==> src/rtl/aes_shift_rows_pipe_if.sv <==
// Valid/ready word stream carrying an AES state and its ShiftRows direction flag.
// The master drives valid/data/inverse; the slave answers with ready.
interface aes_shift_rows_pipe_if #(
   parameter int unsigned W = 128
);
   logic         valid;
   logic         ready;
   logic [W-1:0] data;
   logic         inverse;

   modport master (output valid, output data, output inverse, input ready);
   modport slave  (input valid, input data, input inverse, output ready);
endinterface

==> src/rtl/aes_shift_rows_pipe.sv <==
// Pipelined Rijndael ShiftRows/InvShiftRows for NB = 4/6/8 columns, with an
// elastic valid/ready register chain of PIPE_DEPTH stages.
module aes_shift_rows_pipe #(
   parameter int unsigned NB               = 4,
   parameter int unsigned PIPE_DEPTH       = 2,
   parameter bit          ROW_OFFSETS_AUTO = 1'b1
) (
   input  logic                  clk,
   input  logic                  rst,
   input  logic                  flush,
   aes_shift_rows_pipe_if.slave  in_bus,
   aes_shift_rows_pipe_if.master out_bus,
   output logic [2:0]            occupancy
);

   localparam int unsigned W      = 32 * NB;
   localparam int unsigned NBYTES = 4 * NB;

   if (!(NB == 4 || NB == 6 || NB == 8)) begin : g_bad_nb
      $error("aes_shift_rows_pipe: NB must be 4, 6 or 8");
   end
   if (PIPE_DEPTH < 1 || PIPE_DEPTH > 4) begin : g_bad_depth
      $error("aes_shift_rows_pipe: PIPE_DEPTH must be 1..4");
   end

   function automatic int unsigned row_off(input int unsigned r);
      if (!ROW_OFFSETS_AUTO) return r;
      case (r)
         0:       return 0;
         1:       return 1;
         2:       return (NB == 8) ? 3 : 2;
         default: return (NB == 8) ? 4 : 3;
      endcase
   endfunction

   logic [W-1:0]            perm;
   logic [PIPE_DEPTH-1:0]   valid;
   logic [W-1:0]            data [PIPE_DEPTH];
   logic                    inv  [PIPE_DEPTH];
   logic [PIPE_DEPTH-1:0]   ready;
   logic [PIPE_DEPTH-1:0]   up_valid;
   logic [W-1:0]            up_data [PIPE_DEPTH];
   logic                    up_inv  [PIPE_DEPTH];
   logic                    full_from;
   logic                    accept;

   // Byte k sits at row k%4, column k/4; pick the source column per row offset.
   always_comb begin
      perm = '0;
      for (int unsigned k = 0; k < NBYTES; k++) begin
         int unsigned r, c, sc;
         r  = k % 4;
         c  = k / 4;
         sc = in_bus.inverse ? (c + NB - row_off(r)) % NB : (c + row_off(r)) % NB;
         perm[(NBYTES-1-k)*8 +: 8] = in_bus.data[(NBYTES-1-(sc*4+r))*8 +: 8];
      end
   end

   // ready_i = ~valid_i | ready_{i+1} unrolled: a stage blocks only when it and
   // every stage after it are full and the consumer stalls.
   always_comb begin
      full_from = 1'b1;
      ready     = '0;
      for (int unsigned i = 0; i < PIPE_DEPTH; i++) begin
         full_from = 1'b1;
         for (int unsigned j = i; j < PIPE_DEPTH; j++) full_from = full_from & valid[j];
         ready[i] = ~full_from | out_bus.ready;
      end
   end

   assign in_bus.ready = ready[0] & ~flush & ~rst;
   assign accept       = in_bus.valid & in_bus.ready;

   always_comb begin
      up_valid[0] = accept;
      up_data[0]  = perm;
      up_inv[0]   = in_bus.inverse;
      for (int unsigned i = 1; i < PIPE_DEPTH; i++) begin
         up_valid[i] = valid[i-1];
         up_data[i]  = data[i-1];
         up_inv[i]   = inv[i-1];
      end
   end

   always_ff @(posedge clk or posedge rst) begin
      if (rst) begin
         valid <= '0;
         for (int unsigned i = 0; i < PIPE_DEPTH; i++) begin
            data[i] <= '0;
            inv[i]  <= 1'b0;
         end
      end else if (flush) begin
         valid <= '0;
      end else begin
         for (int unsigned i = 0; i < PIPE_DEPTH; i++) begin
            if (ready[i]) begin
               valid[i] <= up_valid[i];
               if (up_valid[i]) begin
                  data[i] <= up_data[i];
                  inv[i]  <= up_inv[i];
               end
            end
         end
      end
   end

   assign out_bus.valid   = valid[PIPE_DEPTH-1];
   assign out_bus.data    = data[PIPE_DEPTH-1];
   assign out_bus.inverse = inv[PIPE_DEPTH-1];

   always_comb begin
      occupancy = '0;
      for (int unsigned i = 0; i < PIPE_DEPTH; i++) occupancy = occupancy + {2'b00, valid[i]};
   end

endmodule

==> src/flat_wrapper.sv <==
// flat-port wrapper written by rule: the top's interface ports become plain ports
module aes_shift_rows_pipe_flat 
#(
   parameter int unsigned NB               = 4,
   parameter int unsigned PIPE_DEPTH       = 2,
   parameter bit          ROW_OFFSETS_AUTO = 1'b1
)
  (clk, rst, flush, occupancy, in_bus_valid, in_bus_data, in_bus_inverse, in_bus_ready, out_bus_valid, out_bus_data, out_bus_inverse, out_bus_ready);
  aes_shift_rows_pipe_if #(.W(128)) in_bus_i ();
  aes_shift_rows_pipe_if #(.W(128)) out_bus_i ();
  input  logic clk;
  input  logic rst;
  input  logic flush;
  output logic [2:0] occupancy;
  input wire logic [$bits(in_bus_i.valid)-1:0] in_bus_valid;
  input wire logic [$bits(in_bus_i.data)-1:0] in_bus_data;
  input wire logic [$bits(in_bus_i.inverse)-1:0] in_bus_inverse;
  output wire logic [$bits(in_bus_i.ready)-1:0] in_bus_ready;
  output wire logic [$bits(out_bus_i.valid)-1:0] out_bus_valid;
  output wire logic [$bits(out_bus_i.data)-1:0] out_bus_data;
  output wire logic [$bits(out_bus_i.inverse)-1:0] out_bus_inverse;
  input wire logic [$bits(out_bus_i.ready)-1:0] out_bus_ready;
  assign in_bus_i.valid = in_bus_valid;
  assign in_bus_i.data = in_bus_data;
  assign in_bus_i.inverse = in_bus_inverse;
  assign in_bus_ready = in_bus_i.ready;
  assign out_bus_valid = out_bus_i.valid;
  assign out_bus_data = out_bus_i.data;
  assign out_bus_inverse = out_bus_i.inverse;
  assign out_bus_i.ready = out_bus_ready;
  aes_shift_rows_pipe #(.NB(NB), .PIPE_DEPTH(PIPE_DEPTH), .ROW_OFFSETS_AUTO(ROW_OFFSETS_AUTO)) u_core (.clk(clk), .rst(rst), .flush(flush), .in_bus(in_bus_i), .out_bus(out_bus_i), .occupancy(occupancy));
endmodule
==> config.mk <==
export PLATFORM = ihp-sg13g2
export DESIGN_NAME = aes_shift_rows_pipe_flat
export DESIGN_NICKNAME = d
export VERILOG_FILES = /design/src/rtl/aes_shift_rows_pipe_if.sv /design/src/rtl/aes_shift_rows_pipe.sv /design/src/flat_wrapper.sv
export SDC_FILE = /design/constraint.sdc
export NUM_CORES = 1
export LEC_CHECK = 0
export CORE_UTILIZATION = 50
export CTS_BUF_LIST = sg13g2_buf_2 sg13g2_buf_4 sg13g2_buf_8
export CTS_CLUSTER_SIZE = 7
export DETAILED_ROUTE_END_ITERATION = 6
export DONT_BUFFER_PORTS = 1
export GPL_TIMING_DRIVEN = 0
export PLACE_DENSITY = 0.68
export SETUP_SLACK_MARGIN = 0.4
export SLEW_MARGIN = 20
export SYNTH_ARGS = -nofsm -noshare
export SYNTH_HDL_FRONTEND = slang
export SYNTH_SLANG_ARGS = --single-unit
==> constraint.sdc <==
create_clock -name clk -period 17.05 [get_ports clk]
set_input_delay 3.41 -clock clk [delete_from_list [all_inputs] [get_ports clk]]
set_output_delay 3.41 -clock clk [all_outputs]
set_load 0.005 [all_outputs]
==> results of run 1 <==
## path summary, 6_finish.rpt
path                                  start                      end  slack, ns  depth (start not counted)
min in group asynchronous               rst  u_core.out_bus.data[99]       3.67                          3
min                        u_core.data[163]  u_core.out_bus.data[35]       0.31                          1
max reg2reg                 u_core.valid[1]         u_core.data[131]      14.93                          8
max in group asynchronous               rst          u_core.valid[0]      12.65                          5
max                           out_bus_ready             in_bus_ready      10.00                          2
min reg2reg                u_core.data[163]  u_core.out_bus.data[35]       0.31                          1
## synthesized netlist by cell type (all sizes together)
library cell / number
o21ai: 1
and2: 2
nand2b: 3
inv: 2
buf: 166
tielo: 1
nor2: 1
xor2: 1
a21oi: 1
dfrbpq: 260
nand3b: 1
nand3: 1
mux2: 322
## worst reg2reg max path: cells and delay by family, from the launching register on
kind	cells	stage delay (ns)
muxes	1	0.23
buffers and inverters	5	1.28
and+or+nand+nor	2	0.25
DFF	1	0.24
## routing by layer
| layer | part of all wire [%] | routed length, um |
|---|---|---|
| Metal3 | 45 | 16900 |
| Metal4 | 1.5 | 584 |
| Metal2 | 54 | 20500 |
| Metal5 | 0 | 0 |
## sequential cells by signal (all words and copies together) (netlist names)
signal and flops:
u_core.valid 2, u_core.inv 1, u_core.out_bus.data 128, u_core.out_bus.inverse 1
u_core.data 128
## logic make-up (layout without fill, tap and decap cells)
| family | Yosys count | in the layout | share of synthesized area [%] |
|---|---|---|---|
| muxes | 322 | 322 | 28.0 |
| and+or+nand+nor | 8 | 8 | 0.374 |
| xor gates and xnor gates | 1 | 1 | 0.0695 |
| AOI/OAI and AO/OA | 2 | 2 | 0.0869 |
| DFF | 260 | 260 | 61.0 |
| buffers and inverters | 168 | 300 | 10.5 |
| other | 1 | 1 | 0.0348 |
## power by group
part / internal [mW] / total (mW) / switching [mW]
Combinational: 0.133 / 0.217 / 0.0835
Sequential: 1.05 / 1.11 / 0.0588
Clock: 0.212 / 0.368 / 0.155
## cell type report
cell class	count	area (sq um)	area share (%)
multi-input cells	333	5950	26.3
flip-flops and latches	260	12700	56.3
inverters	2	10.9	0.0481
tie cells	1	7.26	0.0321
plain buffers	166	2170	9.59
repair buffers	81	588	2.60
clock inverters	2	16.3	0.0721
clock buffers	49	1160	5.10
## through the flow
| step | instance area (sq um) | util, % | instances | worst slack, ns | hold WS [ns] |
|---|---|---|---|---|---|
| 3_5_place_dp | 21500 | 52.5 | 843 | 10.00 | 0.306 |
| 2_1_floorplan | 20900 | - | 762 | 9.04 | 0.297 |
| 3_3_place_gp | 20900 | 51.1 | 762 | 7.82 | 0.305 |
| 4_1_cts | 22600 | 55.4 | 894 | 10.00 | 0.313 |
| 6_report | 22600 | 55.4 | 894 | 10.00 | 0.311 |
| 5_1_grt | 22600 | 55.4 | 894 | 9.98 | 0.321 |
==> impl_metrics.json, run 1 <==
{
  "wire_per_inst_um": 42.6,
  "maxSlewHeadroom_pct": 68.2,
  "final_common_cell": "mux2_1",
  "drcViolationCount": 0,
  "start_util_pct": 51.1,
  "viasPerCell": 6.64,
  "cts_sinks": 260,
  "grt_util_metal2_pct": 21.9,
  "ys_top_cells_by_area": "dfrbpq_1 61%, mux2_1 28%, buf_16 4.8%",
  "place.detailed.hpwl_mm": 30.6,
  "crit_path_end_kind": "primary output",
  "antenna_found_initial": 0,
  "globalRouteTotalUtil_pct": 8.70,
  "dieArea_sq_um": 57300,
  "overflow": 0,
  "finalPower_mw": 1.69,
  "period_needed_ns": 7.05,
  "fin_crit_sh_pct": 41.3,
  "dr.pass1.iters": 4,
  "antenna_cells": 0,
  "rows": 53,
  "cts_tree": "built",
  "dr_total_vias": 5934,
  "cts-hold-fix-buffers": 0,
  "rsz0062_at_grt": "false",
  "post-cts-setup-buffers": 0,
  "grt_max_degree": 9,
  "drtIter0Drc": 273,
  "fmax_mhz": 142,
  "clock_latency_ns": 0.28,
  "fin_nets": 1026,
  "slew_viol_final": 0,
  "finalWirelength_mm": 38.0,
  "synth_cells": 762,
  "die_h_um": 239,
  "htreeDepth": 3,
  "cts_buffer_depth": 3,
  "dieWidth_um": 239,
  "syn2layout_area_growth_pct": 8.43,
  "post_synth_num_cell_types": 16,
  "cts_buffers": 47,
  "cts_resized": 0,
  "drive_gt1_share_pct": 9.17,
  "path_clk_slew_ns": 0.03,
  "port_buffers": 0,
  "finalHoldViolCount": 0,
  "ioPinCount": 268,
  "max_cap_violations": 0,
  "critPathKind": "in -> out",
  "critPathLaunchType": "input pin",
  "cp_max_fo": 2,
  "cp_slowest_cell": "nand3b_1",
  "p_leak_nw": 1330,
  "synth_seq_cells": 260,
  "skew_ns": 0.00696,
  "coreArea_sq_um": 40900,
  "worst_slew_pin_slew_ns": 0.798,
  "taps": 0,
  "grt_pass1_vias": 6695,
  "status": "complete, no violations",
  "grt_first_pass_wirelength_mm": 56.0,
  "synth_top_cell_by_area": "dfrbpq_1",
  "ir_worst_vdd_mv": 0.971,
  "setup_viol": 0,
  "synth_fp_nets": 896,
  "ant_nets": 0,
  "use_metal4_pct": 0.0838,
  "grt.busiest_layer": "Metal2",
  "hp-class": "reg -> reg",
  "cts_root_buf": "buf_8",
  "fin_setup_tns_ns": 0,
  "fillCellCount": 1999,
  "drv_fanout": 0,
  "layout_common_cells": "322 x mux2_1, 260 x dfrbpq_1, 216 x buf_1",
  "critPathBufInv": 0,
  "syn_avg_cell_area_sq_um": 27.4,
  "ys_seq_area_share_pct": 61.0,
  "gp_congestion": 0.560,
  "critical_path.top_delay_family": "simple AND/OR/NAND/NOR gates",
  "synth_top_area_share_pct": 61.0,
  "grt_use_metal3_pct": 13.7,
  "max_stage_delay_ns": 0.11,
  "cp.arrival_ns": 3.64,
  "yosys_warnings": 1,
  "worst_ep_required_time_ns": 13.64,
  "crit_chain": "nand3b_1, and2_1",
  "powerDensity_nw_per_um2": 74.8,
  "synth_area_sq_um": 20900
}
Note: power is estimated with default switching activity, not from simulation.
==> run 2, diff against run 1 <==
--- a/config.mk
+++ b/config.mk
@@ -11,7 +11,7 @@
 export DETAILED_ROUTE_END_ITERATION = 6
 export DONT_BUFFER_PORTS = 1
 export GPL_TIMING_DRIVEN = 0
-export PLACE_DENSITY = 0.68
+export PLACE_DENSITY = 0.71
 export SETUP_SLACK_MARGIN = 0.4
 export SLEW_MARGIN = 20
 export SYNTH_ARGS = -nofsm -noshare
==> constraint.sdc (replaced) <==
create_clock -name clk -period 5.85 [get_ports clk]
set_input_delay 1.17 -clock clk [delete_from_list [all_inputs] [get_ports clk]]
set_output_delay 1.17 -clock clk [all_outputs]
set_load 0.005 [all_outputs]
==> run 2 against run 1 <==
- non-clock buffer count is the same
- combinational power grew to 2.9 times the previous value
- critical path depth grew 6
- count of clock-buffer cells in the layout is the same
- power grew to 2.9 times the previous value
- die area is the same
- critical endpoint is now u_core.data[212]
- largest cell class unchanged
- largest power group unchanged
==> impl_metrics.json, run 2 (synthesis gave the netlist of run 1 again) <==
{
  "wl_metal3_mm": 17.7,
  "overflow": 0,
  "syn2layout_area_growth_pct": 8.44,
  "max_cap_violations": 0,
  "grt_pass1_vias": 6731,
  "cts_root_buf": "buf_8",
  "cts_buffers": 47,
  "dieWidth_um": 239,
  "dr_total_vias": 5984,
  "hold_ws_ns": 0.314,
  "r2r-end": "u_core.data[212]",
  "cp_max_fo": 8,
  "ioPinCount": 268,
  "rows": 53,
  "cts-hold-fix-buffers": 0,
  "port_buffers": 0,
  "cts_buffer_depth": 3,
  "critPathKind": "in -> reg",
  "worst_slew_pin_slew_ns": 0.803,
  "antenna_found_initial": 0,
  "drcViolationCount": 0,
  "dr.pass1.iters": 4,
  "drt-metal2-wl_mm": 20.6,
  "hold_depth": 1,
  "taps": 0,
  "reg2regPathDepth": 8,
  "drtIter0Drc": 274,
  "post-cts-setup-buffers": 0,
  "rsz0062_at_grt": "false",
  "fin_crit_sh_pct": 47.0,
  "layout_common_cells": "322 x mux2_1, 260 x dfrbpq_1, 216 x buf_1",
  "fin_setup_tns_ns": 0,
  "hp-start": "u_core.out_bus.data[41]",
  "fmax_mhz": 364,
  "fin_nets": 1026,
  "dieArea_sq_um": 57300,
  "p_comb_share_pct": 12.9,
  "powerDensity_nw_per_um2": 218,
  "finalHoldViolCount": 0,
  "globalRouteTotalUtil_pct": 8.86,
  "place.detailed.hpwl_mm": 31.1,
  "critPathLaunchType": "input pin",
  "grt.busiest_layer": "Metal2",
  "final_common_cell": "mux2_1",
  "maxSlewHeadroom_pct": 68.0,
  "hold_path_end": "u_core.out_bus.data[41]",
  "pwr-share-clk_pct": 21.6,
  "use_metal4_pct": 0,
  "cp.arrival_ns": 2.90,
  "grt_first_pass_wirelength_mm": 57.0,
  "worst_r2r_startpoint": "u_core.valid[1]",
  "p_leak_nw": 1330,
  "skew_ns": 0.0110,
  "gp_congestion": 0.565,
  "crit_path_end_kind": "flop",
  "p_sw_share_pct": 17.6,
  "htreeDepth": 3,
  "antenna_cells": 0,
  "grt_use_metal3_pct": 14.5,
  "largest_registers": "u_core.data (128), u_core.out_bus.data (128), u_core.valid (2)",
  "p_int_mw": 4.07,
  "grt_max_degree": 9,
  "die_h_um": 239,
  "fillCellCount": 1989,
  "worst_ep_required_time_ns": 6.00,
  "finalWirelength_mm": 38.6,
  "path_clk_slew_ns": 0.03,
  "cts_resized": 0,
  "period_needed_ns": 2.75,
  "wire_per_inst_um": 43.2,
  "ant_nets": 0,
  "viasPerCell": 6.69,
  "p_sw_mw": 0.866,
  "hp-class": "reg -> reg",
  "clock_latency_ns": 0.28,
  "ir_worst_vdd_mv": 2.08,
  "slew_viol_final": 0,
  "setup_viol": 0,
  "coreArea_sq_um": 40900,
  "start_util_pct": 51.1,
  "wl_metal4_um": 266,
  "drv_fanout": 0,
  "status": "complete, no violations",
  "cts_tree": "built",
  "grt_util_metal2_pct": 21.7,
  "cts_sinks": 260,
  "p_seq_share_pct": 65.6,
  "r2r_setup_slack_ns": 3.70,
  "drive_gt1_share_pct": 9.28
}
[run 2: critical path: stages]
cell and delay (ns):
nand3b_1 0.12, nand3_1 0.12, buf_8 0.12, buf_16 0.08, buf_1 0.58, buf_16 0.22, buf_1 0.25, mux2_1 0.22
[run 2: layout make-up]
type                    instances  area (sq um)  share of cell area [%]
plain buffers                 166          2170                    9.59
inverters                       2          12.7                  0.0561
clock inverters                 2          16.3                  0.0721
clock buffers                  49          1160                    5.10
flip-flops and latches        260         12700                    56.3
tie cells                       1          7.26                  0.0321
repair buffers                 81           588                    2.60
multi-input cells             333          5950                    26.3
[run 2: power by group through the flow]
stage	logic, mW	registers (mW)	clock network [mW]
global placement	0.615	3.26	0
finish	0.634	3.23	1.06
CTS	0.647	3.24	1.07
global route	0.692	3.28	1.14
floorplan	0.500	3.20	0
detailed placement	0.645	3.26	0
[run 2: how the worst max path moves through the flow]
stage | from | end | slack, ns | cells after the start
detailed placement | out_bus_ready | u_core.data[212] | 2.75 | 8
CTS | out_bus_ready | u_core.data[207] | 3.03 | 8
floorplan | rst | u_core.data[128] | 2.25 | 1
finish | out_bus_ready | u_core.data[212] | 3.10 | 8
global route | out_bus_ready | u_core.data[212] | 2.97 | 8
global placement | rst | u_core.data[233] | 1.58 | 1
[run 2: metal layers]
layer / vias up / part of all wire (%)
Metal5: - / 0
Metal4: 0 / 0.69
Metal3: 39 / 46
Metal2: 2932 / 53
Metal1: 3013 / -
[run 2: through the flow]
stage	instances	cell area [sq um]	power [mW]	worst slack, ns	util, %
after global routing	894	22600	5.11	2.97	55.4
after floorplan	762	20900	3.70	2.25	-
after CTS	894	22600	4.96	3.03	55.4
after global placement	762	20900	3.87	1.58	51.1
after detailed placement	843	21500	3.90	2.75	52.5
final	894	22600	4.93	3.10	55.4
==> run 3, diff against run 2 <==
==> constraint.sdc (replaced) <==
create_clock -name clk -period 2.4 [get_ports clk]
set_input_delay 0.48 -clock clk [delete_from_list [all_inputs] [get_ports clk]]
set_output_delay 0.48 -clock clk [all_outputs]
set_load 0.005 [all_outputs]
==> run 3 against run 2 <==
- register-to-register slack worse by 3.1 ns
- via count is 1.3% lower
- sequential share of layout area hardly changed
- clock power is 150% higher
- final cell count is 0.11% lower
- combinational power is 140% higher
- power is 140% higher
- routed wire length is 0.30% lower
- global-route usage hardly changed
- count of clock-buffer cells in the layout stayed put
- worst hold slack worse by 0.052 ns
==> impl_metrics.json, run 3 (synthesis gave the netlist of run 1 again) <==
{
  "fmax_mhz": 558,
  "final_common_cell": "mux2_1",
  "layout_common_cells": "322 x mux2_1, 260 x dfrbpq_1, 213 x buf_1",
  "gp_congestion": 0.560,
  "grt_max_degree": 9,
  "dr.pass1.iters": 4,
  "ioPinCount": 268,
  "rsz0062_at_grt": "false",
  "fin_util_pct": 55.4,
  "fin_crit_sh_pct": 74.7,
  "drcViolationCount": 0,
  "r2r-end": "u_core.out_bus.data[126]",
  "finalPower_mw": 12.0,
  "r2r_setup_slack_ns": 0.61,
  "cts_buffer_depth": 3,
  "period_needed_ns": 1.79,
  "cp_max_fo": 8,
  "powerDensity_nw_per_um2": 531,
  "hp-class": "in -> reg",
  "hold_path_end": "u_core.valid[1]",
  "hp-start": "flush",
  "cts_sinks": 260,
  "die_h_um": 239,
  "wire_per_inst_um": 43.1,
  "globalRouteTotalUtil_pct": 8.89,
  "skew_ns": 0.00573,
  "viasPerCell": 6.61,
  "coreArea_sq_um": 40900,
  "rows": 53,
  "dieArea_sq_um": 57300,
  "finalWirelength_mm": 38.5,
  "ir_worst_vdd_mv": 7.73,
  "cts_buffers": 47,
  "worst_ep_required_time_ns": 2.56,
  "cp.arrival_ns": 1.95,
  "status": "complete, no violations",
  "grt_pass1_vias": 6816,
  "setup_viol": 0,
  "start_util_pct": 51.1,
  "worst_slew_pin_slew_ns": 0.395,
  "hold_depth": 1,
  "taps": 0,
  "fin_nets": 1025,
  "cts_tree": "built",
  "htreeDepth": 3,
  "drive_gt1_share_pct": 9.52,
  "drv_fanout": 0,
  "path_clk_slew_ns": 0.03,
  "maxSlewHeadroom_pct": 84.2,
  "port_buffers": 0,
  "slew_viol_final": 0,
  "critPathLaunchType": "flop",
  "crit_path_end_kind": "flop",
  "antenna_cells": 0,
  "grt_first_pass_wirelength_mm": 57.5,
  "dieWidth_um": 239,
  "drtIter0Drc": 308,
  "max_cap_violations": 0,
  "reg2regPathDepth": 8,
  "cts_root_buf": "buf_8",
  "critPathKind": "reg -> reg",
  "p_leak_nw": 1330,
  "overflow": 0,
  "antenna_found_initial": 0,
  "dr_total_vias": 5906,
  "place.detailed.hpwl_mm": 31.0,
  "finalHoldViolCount": 0,
  "fin_setup_tns_ns": 0,
  "ant_nets": 0,
  "clock_latency_ns": 0.28,
  "largest_registers": "u_core.data (128), u_core.out_bus.data (128), u_core.valid (2)",
  "syn2layout_area_growth_pct": 8.46,
  "worst_r2r_startpoint": "u_core.valid[1]"
}
[run 3: cell count changes in the layout (fill, tap and decap cells not counted), sizes merged]
cell	previous run	this run
buf	296	295
[run 3: cell type report]
class | instances | area, sq um
Timing Repair Buffer | 80 | 590
Tie cell | 1 | 7.26
Clock buffer | 49 | 1160
Multi-Input combinational cell | 333 | 5950
Buffer | 166 | 2170
Sequential cell | 260 | 12700
Inverter | 2 | 16.3
Clock inverter | 2 | 16.3
Fill cell | 1990 | 18200
[run 3: power by group]
part           total [mW]  internal [mW]  switching, mW
logic                1.54          0.939          0.603
registers            7.88           7.46          0.422
clock network        2.60           1.51           1.09
[run 3: worst max path at each step]
stage,slack [ns],cells past startpoint,end,from
4_1_cts,0.44,8,u_core.data[212],u_core.valid[1]
2_1_floorplan,0.57,1,u_core.data[128],rst
6_report,0.61,8,u_core.out_bus.data[126],u_core.valid[1]
3_3_place_gp,0.17,1,u_core.data[172],rst
3_5_place_dp,-0.04,8,u_core.data[214],out_bus_ready
5_1_grt,0.46,8,u_core.out_bus.data[99],u_core.valid[1]
[run 3: stage by stage]
step                      hold WS [ns]  cells  setup slack, ns  instance area (sq um)
after floorplan                  0.297    762            0.571                  20900
after global placement           0.304    762            0.170                  20900
after detailed placement         0.307    842          -0.0393                  21500
after CTS                        0.239    893            0.443                  22600
after global routing             0.226    893            0.456                  22600
final                            0.262    893            0.607                  22600
[run 3: metal layers]
layer   share of wire [%]  wire [um]  track usage (%)
Metal5                  0          0                0
Metal4               0.77        298            0.107
Metal3                 45      17400             14.3
Metal2                 54      20800             21.9
[run 3: repair_timing]
item	CTS	global route
pin swaps	0	0
hold buffers	0	0
cloned	0	0
setup buffers	0	0
gates resized for setup	2	1
setup endpoints to repair	128	40
[run 3: worst max-delay path, cell delays in order (launching register included)]
cell      delay (ns)
dfrbpq_1        0.28
nand2b_1        0.14
nand2b_1        0.07
buf_4           0.11
buf_16          0.08
buf_2           0.33
buf_16          0.17
buf_1           0.27
mux2_1          0.23
